===== src/rtl/kmeans_pkg.sv =====
// Shared constants and the cluster-index type used by the distance,
// store and centroid-update stages of the K-means datapath.
package kmeans_pkg;

    localparam int K_DEF      = 3;
    localparam int DATA_W_DEF = 16;
    localparam int DEPTH_DEF  = 64;
    localparam int IDX_W_DEF  = $clog2(K_DEF);

    typedef logic [IDX_W_DEF-1:0] cluster_idx_t;

endpackage


===== src/rtl/kmeans_bank.sv =====
// One cluster's sample bank: memory, fill counter, full flag and, with
// KMEANS_SUM_EN defined, a running sum of the stored samples.
module kmeans_bank
    import kmeans_pkg::*;
#(
    parameter int DATA_W = DATA_W_DEF,
    parameter int DEPTH  = DEPTH_DEF,
    parameter int ADDR_W = $clog2(DEPTH),
    parameter int CNT_W  = ADDR_W + 1
`ifdef KMEANS_SUM_EN
    ,parameter int SUM_W = DATA_W + ADDR_W
`endif
) (
    input  logic              clk,
    input  logic              reset,
    input  logic              clr,
    input  logic              wr_en,
    input  logic [DATA_W-1:0] wr_data,
    input  logic [ADDR_W-1:0] rd_addr,
    output logic [DATA_W-1:0] rd_data,
    output logic [CNT_W-1:0]  count,
    output logic              full
`ifdef KMEANS_SUM_EN
    ,output logic [SUM_W-1:0] sum
`endif
);

    logic [DATA_W-1:0] mem [DEPTH];

    // The fill pointer is the count itself; the top never asserts wr_en on a full bank.
    always_ff @(posedge clk) begin
        if (wr_en) begin
            mem[count[ADDR_W-1:0]] <= wr_data;
        end
    end

    always_ff @(posedge clk or negedge reset) begin
        if (!reset) begin
            count <= '0;
        end else if (clr) begin
            count <= '0;
        end else if (wr_en) begin
            count <= count + CNT_W'(1);
        end
    end

    assign full    = (count == CNT_W'(DEPTH));
    assign rd_data = mem[rd_addr];

`ifdef KMEANS_SUM_EN
    always_ff @(posedge clk or negedge reset) begin
        if (!reset) begin
            sum <= '0;
        end else if (clr) begin
            sum <= '0;
        end else if (wr_en) begin
            sum <= sum + SUM_W'(wr_data);
        end
    end
`endif

endmodule


===== src/rtl/kmeans_cluster_store.sv =====
// K-cluster sample store with valid/ready input, registered reads and
// out-of-range index reporting. Define KMEANS_SUM_EN for per-cluster sums.
module kmeans_cluster_store
    import kmeans_pkg::*;
#(
    parameter int K      = K_DEF,
    parameter int DATA_W = DATA_W_DEF,
    parameter int DEPTH  = DEPTH_DEF,
    parameter int IDX_W  = $clog2(K),
    parameter int ADDR_W = $clog2(DEPTH),
    parameter int CNT_W  = ADDR_W + 1
`ifdef KMEANS_SUM_EN
    ,parameter int SUM_W = DATA_W + ADDR_W
`endif
) (
    input  logic              clk,
    input  logic              reset,
    input  logic              in_valid,
    output logic              in_ready,
    input  logic [DATA_W-1:0] in_data,
    input  logic [IDX_W-1:0]  in_idx,
    input  logic              clr,
    input  logic              rd_en,
    input  logic [IDX_W-1:0]  rd_sel,
    input  logic [ADDR_W-1:0] rd_addr,
    output logic              rd_valid,
    output logic [DATA_W-1:0] rd_data,
    output logic [CNT_W-1:0]  cnt,
    output logic [K-1:0]      full,
    output logic              err
`ifdef KMEANS_SUM_EN
    ,output logic [SUM_W-1:0] sum
`endif
);

    logic [K-1:0]      wr_en;
    logic [DATA_W-1:0] bank_rdata [K];
    logic [CNT_W-1:0]  bank_cnt   [K];
    logic              idx_oob;
    logic              tgt_full;
    logic              xfer;
    logic [DATA_W-1:0] sel_rdata;
    logic [CNT_W-1:0]  sel_cnt;
`ifdef KMEANS_SUM_EN
    logic [SUM_W-1:0]  bank_sum   [K];
    logic [SUM_W-1:0]  sel_sum;
`endif

    for (genvar k = 0; k < K; k++) begin : g_bank
        kmeans_bank #(
            .DATA_W (DATA_W),
            .DEPTH  (DEPTH),
            .ADDR_W (ADDR_W),
            .CNT_W  (CNT_W)
`ifdef KMEANS_SUM_EN
            ,.SUM_W (SUM_W)
`endif
        ) u_bank (
            .clk     (clk),
            .reset   (reset),
            .clr     (clr),
            .wr_en   (wr_en[k]),
            .wr_data (in_data),
            .rd_addr (rd_addr),
            .rd_data (bank_rdata[k]),
            .count   (bank_cnt[k]),
            .full    (full[k])
`ifdef KMEANS_SUM_EN
            ,.sum    (bank_sum[k])
`endif
        );
    end

    // Out-of-range indices are accepted (and flagged) so a bad index never stalls the producer.
    always_comb begin
        idx_oob   = (int'(in_idx) >= K);
        tgt_full  = 1'b0;
        sel_rdata = '0;
        sel_cnt   = '0;
        wr_en     = '0;
`ifdef KMEANS_SUM_EN
        sel_sum   = '0;
`endif
        for (int k = 0; k < K; k++) begin
            if (int'(in_idx) == k) begin
                tgt_full = full[k];
            end
            if (int'(rd_sel) == k) begin
                sel_rdata = bank_rdata[k];
                sel_cnt   = bank_cnt[k];
`ifdef KMEANS_SUM_EN
                sel_sum   = bank_sum[k];
`endif
            end
        end
        in_ready = !clr && (idx_oob || !tgt_full);
        xfer     = in_valid && in_ready;
        for (int k = 0; k < K; k++) begin
            wr_en[k] = xfer && (int'(in_idx) == k);
        end
    end

    assign cnt = sel_cnt;
`ifdef KMEANS_SUM_EN
    assign sum = sel_sum;
`endif

    // Reads compare against the pre-write count, so a slot being filled this edge reads as 0.
    always_ff @(posedge clk or negedge reset) begin
        if (!reset) begin
            rd_valid <= 1'b0;
            rd_data  <= '0;
            err      <= 1'b0;
        end else begin
            rd_valid <= rd_en;
            err      <= xfer && idx_oob;
            if (rd_en) begin
                rd_data <= (CNT_W'(rd_addr) < sel_cnt) ? sel_rdata : '0;
            end
        end
    end

endmodule


===== config.mk =====
export PLATFORM = asap7
export DESIGN_NAME = kmeans_cluster_store
export DESIGN_NICKNAME = d
export VERILOG_FILES = /design/src/rtl/kmeans_pkg.sv /design/src/rtl/kmeans_bank.sv /design/src/rtl/kmeans_cluster_store.sv
export SDC_FILE = /design/constraint.sdc
export NUM_CORES = 2
export LEC_CHECK = 0
export BUFFER_PORTS_ARGS = -buffer_cell BUFx2_ASAP7_75t_R
export CAP_MARGIN = 15
export CORE_MARGIN = 1
export CORE_UTILIZATION = 55
export CORNER = BC
export DETAILED_ROUTE_END_ITERATION = 8
export PLACE_DENSITY = 0.73
export SLEW_MARGIN = 20
export SYNTH_ARGS = -nofsm -noshare
export SYNTH_HDL_FRONTEND = slang
export SYNTH_SLANG_ARGS = --single-unit

===== constraint.sdc =====
# times in ps, capacitances in fF
create_clock -name clk -period 360 [get_ports clk]
set_clock_uncertainty 5 [all_clocks]
set_input_delay 54 -clock clk [delete_from_list [all_inputs] [get_ports clk]]
set_output_delay 54 -clock clk [all_outputs]
set_load 2 [all_outputs]

==> metrics <==
Achievable Freq=between 2000 and 3000 MHz; ys async rst share=1.25%; post-synthesis average cell area=between 0.1 and 0.15 sq um; average wire per standard cell=between 3 and 4 microns; Crit Path Category=register to output pin; switching part of the total=a little under a quarter; count of standard-cell rows=227; final number of setup-violating endpoints=0; number of inserted diodes=0; CTS H-tree depth=4; final sum of negative setup slack=0 ps; endpoint of the worst setup timing path=in_ready; outcome=finished, final reports clean; ratio of cells with drive above 1 in the final layout=23.2%; post-synth cell types=between 40 and 50; count of input and output buffers=just under 60; setup slack of the most critical reg-to-reg path=11 ps; dominant register cell in the synthesized netlist=DFFHQNx1; gp weighted congestion=between 0.6 and 0.7; pre-CTS setup slack=-6.89 ps; leakage power=about 1500 nW; total number of yosys warnings=1; TritonRoute pass-1 iters=6; width of the die=approximately 64 microns; Crit path arrival time=between 200 and 300 ps; Mapped Cells=16400; number of placed I/O pins=60; clock buffers created by TritonCTS=~160; worst reg2reg path endpoint=g_bank[1].u_bank.mem[14][10]; internal power summed over all cells=around 21 mW; endpoint type of the worst setup path=output pin; Core Util, Final=between 50 and 60%; worst-path cell chain=AND3x1, AND5x2, AND2x4, AO21x1, AOI211x1, BUFx3; die area=approximately 4000 sq um; PD cells=between 10000 and 15000 nW/um^2; minimum clock period=roughly 350 ps; highest-delay cell along the critical path=DFFASRHQNx1; largest buffer count on any clock path=4; share of power burned in the clock network=between 40% and 50%; stages on the worst setup path=6; total buffers and inverters traversed by the critical path=1; net switching power figure=around 6.3 mW; part of the total power dissipated in combinational logic=under 10%; final hold slack=between 9 and 10 ps; final worst path period share=between 90% and 100%; Post-Place Cell Area=approximately 2100 sq um; class of the tightest hold or removal check=input pin to register; TritonCTS Sinks=3111; Root Buffer Master=BUFx16f; crit-path leading delay family=simple AND/OR/NAND/NOR gates; transition time at the pin with the least slew margin=280 ps; global-route usage over all layers=15.5%; launch point of the worst hold path=in_data[7]; sequential-to-total area share from yosys stat=43.6%; Critical Path Start Type=register; TritonCTS clock tree=done; pin count of the biggest net entering global routing=72; number of DRC violations after detailed-routing iteration 0=approximately 3800; residual antenna-violating net count after detailed routing=0; Slew HR=between 10% and 20%; Initial Util=between 50% and 60%; sequential power share=about half; post-synthesis register bit count=about 3100; vertical die dimension=approximately 64 microns; HPWL after DPL=36400 microns; global-route wire length before repair=roughly 77000 microns; Max stage delay on crit path=44 ps; number of hold-slack violations in the final timing report=0; pins over their slew limit=0; post-synthesis to final-layout area growth=5.12%; start of the worst register-to-register path=g_bank[1].u_bank.count[5]; sum of routed wire length over all layers=about 54000 microns; total via count in the routed design=around 150k; Clock Latency Late Sink=about 110 ps; setup repair after global routing missed its margin=no; global route total overflow=0; worst setup path start=g_bank[2].u_bank.count[5]; vias in the first global route=~120k; maximum fanout along the worst path=3; cell depth of the worst flop-to-flop path=8; count of max-cap constraint violations=0; vias per inst=a little under 9; Critical Path RT=between 300 and 400 ps; core area=roughly 3800 sq um; post-route standard cell area excluding fillers=approximately 2200 sq um; summed instance area of the synthesized netlist=roughly 2100 sq um; Layout Nets=16100; Worst Slack Setup Final=7.16 ps; filler cell count=between 15000 and 20000; CTS clk-pin slew, worst paths=14 ps; Remaining DRCs=0; peak supply drop=between 0.007 and 0.008 V
==> worst min path at each step <==
stage | to | depth (start not counted)
4_1_cts | g_bank[0].u_bank.mem[18][1] | 4
5_1_grt | g_bank[0].u_bank.mem[27][7] | 3
3_5_place_dp | g_bank[2].u_bank.mem[57][13] | 2
2_1_floorplan | err | 0
3_3_place_gp | g_bank[0].u_bank.mem[53][9] | 2
6_report | g_bank[0].u_bank.mem[27][7] | 3
==> sequential cells by signal (all words and copies together), names as in the netlist <==
register,count
g_bank.u_bank.count,21
rd_valid,1
err,1
g_bank.u_bank.mem,3072
rd_data,16
==> synth_stat cells (16+ instances only) <==
cell type | count | area [sq um]
OR4x1 | 170 | 17.4
AOI211x1 | 220 | 38.5
OR3x1 | 186 | 16.3
NOR2x1 | 2804 | 245
DFFHQNx1 | 3072 | 896
AO221x1 | 35 | 5.10
AO33x2 | 59 | 8.60
AND2x2 | 492 | 43.0
AND3x1 | 149 | 13.0
OAI22x1 | 16 | 2.33
OA211x2 | 1055 | 123
AO21x1 | 3266 | 286
NAND2x1 | 1373 | 120
INVx1 | 852 | 37.3
AND4x1 | 35 | 3.57
AOI21x1 | 25 | 2.92
OA21x2 | 360 | 36.7
DFFASRHQNx1 | 39 | 14.8
OA33x2 | 69 | 10.1
BUFx3 | 104 | 9.10
OR2x2 | 325 | 28.4
OR5x1 | 20 | 2.33
BUFx2 | 1496 | 109
OAI21x1 | 79 | 9.21
==> layer usage <==
layer / global-route usage, % / share of wire, % / up-vias / wire, microns
M7: 0 / 0.0037 / - / 2
M2: 37.4 / 35 / 81500 / 19200
M1: - / - / 53900 / -
M4: 4.25 / 14 / 794 / 7810
M6: 0 / 0.044 / 2 / 24
M3: 31.4 / 48 / 10300 / 25800
M5: 2.58 / 2.6 / 26 / 1400
==> cells by family after synthesis <==
family          after synthesis  synth area share [%]
other cells                   1               0.00209
compound gates             5223                  25.3
flops                      3111                  43.6
simple gates               5569                  23.5
buf+inv                    2468                  7.54
xor+xnor                      8                0.0614
==> power groups by stage <==
stage / Clock, mW / Combinational [mW] / Sequential, mW
after floorplan: 0 / 1.87 / 13.8
after global placement: 0 / 2.38 / 13.9
after detailed placement: 0 / 2.38 / 13.9
after CTS: 11.9 / 2.41 / 13.4
after global routing: 12.3 / 2.51 / 13.4
final: 12.0 / 2.44 / 13.4
==> tightest hold or removal path: stages <==
cell	delay (ps)
BUFx4	17
BUFx16f	16
AO21x1	24
==> cell usage in the layout, fill, tap and decap left out, types with 25 or more instances in the layout <==
| cell | synthesis | final |
|---|---|---|
| AND4x1 | 35 | 35 |
| BUFx6f | 7 | 371 |
| TIEHIx1 | 1 | 39 |
| DFFHQNx1 | 3072 | 3072 |
| AND3x1 | 149 | 149 |
| AND2x2 | 492 | 488 |
| OR4x1 | 170 | 170 |
| OA21x2 | 360 | 360 |
| AO221x1 | 35 | 35 |
| AOI211x1 | 220 | 220 |
| OA33x2 | 69 | 69 |
| BUFx12 | 0 | 28 |
| NOR2x1 | 2804 | 2803 |
| BUFx2 | 1496 | 127 |
| OR3x1 | 186 | 186 |
| OR2x2 | 325 | 325 |
| OAI21x1 | 79 | 79 |
| BUFx3 | 104 | 568 |
| NAND2x1 | 1373 | 1373 |
| INVx1 | 852 | 848 |
| DFFASRHQNx1 | 39 | 39 |
| OA211x2 | 1055 | 1055 |
| AO33x2 | 59 | 59 |
| BUFx24 | 0 | 159 |
| AOI21x1 | 25 | 25 |
| BUFx4f | 9 | 32 |
| AO21x1 | 3266 | 3266 |
==> cell type report <==
class                   count  area [sq um]  share of cell area [%]
clock buffers             257          86.8                    3.95
clock inverters            28          3.88                   0.177
inverters                 852          37.4                    1.70
multi-input cells       10800          1020                    46.5
flip-flops and latches   3111           911                    41.5
well taps                 683          19.9                   0.907
tie cells                  39          1.71                  0.0777
repair buffers           1066           114                    5.20
==> stage by stage <==
| stage | power [mW] | std cells |
|---|---|---|
| finish | 27.8 | 16800 |
| global placement | 16.2 | 16500 |
| CTS | 27.8 | 16800 |
| global route | 28.2 | 16800 |
| detailed placement | 16.2 | 16500 |
| floorplan | 15.7 | 16400 |
==> what timing repair did <==
| action | in CTS | in global routing |
|---|---|---|
| hold endpoints to repair | 337 | 0 |
| setup buffers | 2 | 3 |
| hold buffers | 68 | 0 |
| gates resized for setup | 2 | 1 |
| endpoints found under the setup margin | 1 | 1 |
| pin swaps | 2 | 2 |
No activity file was read; power rests on OpenSTA's default activity.
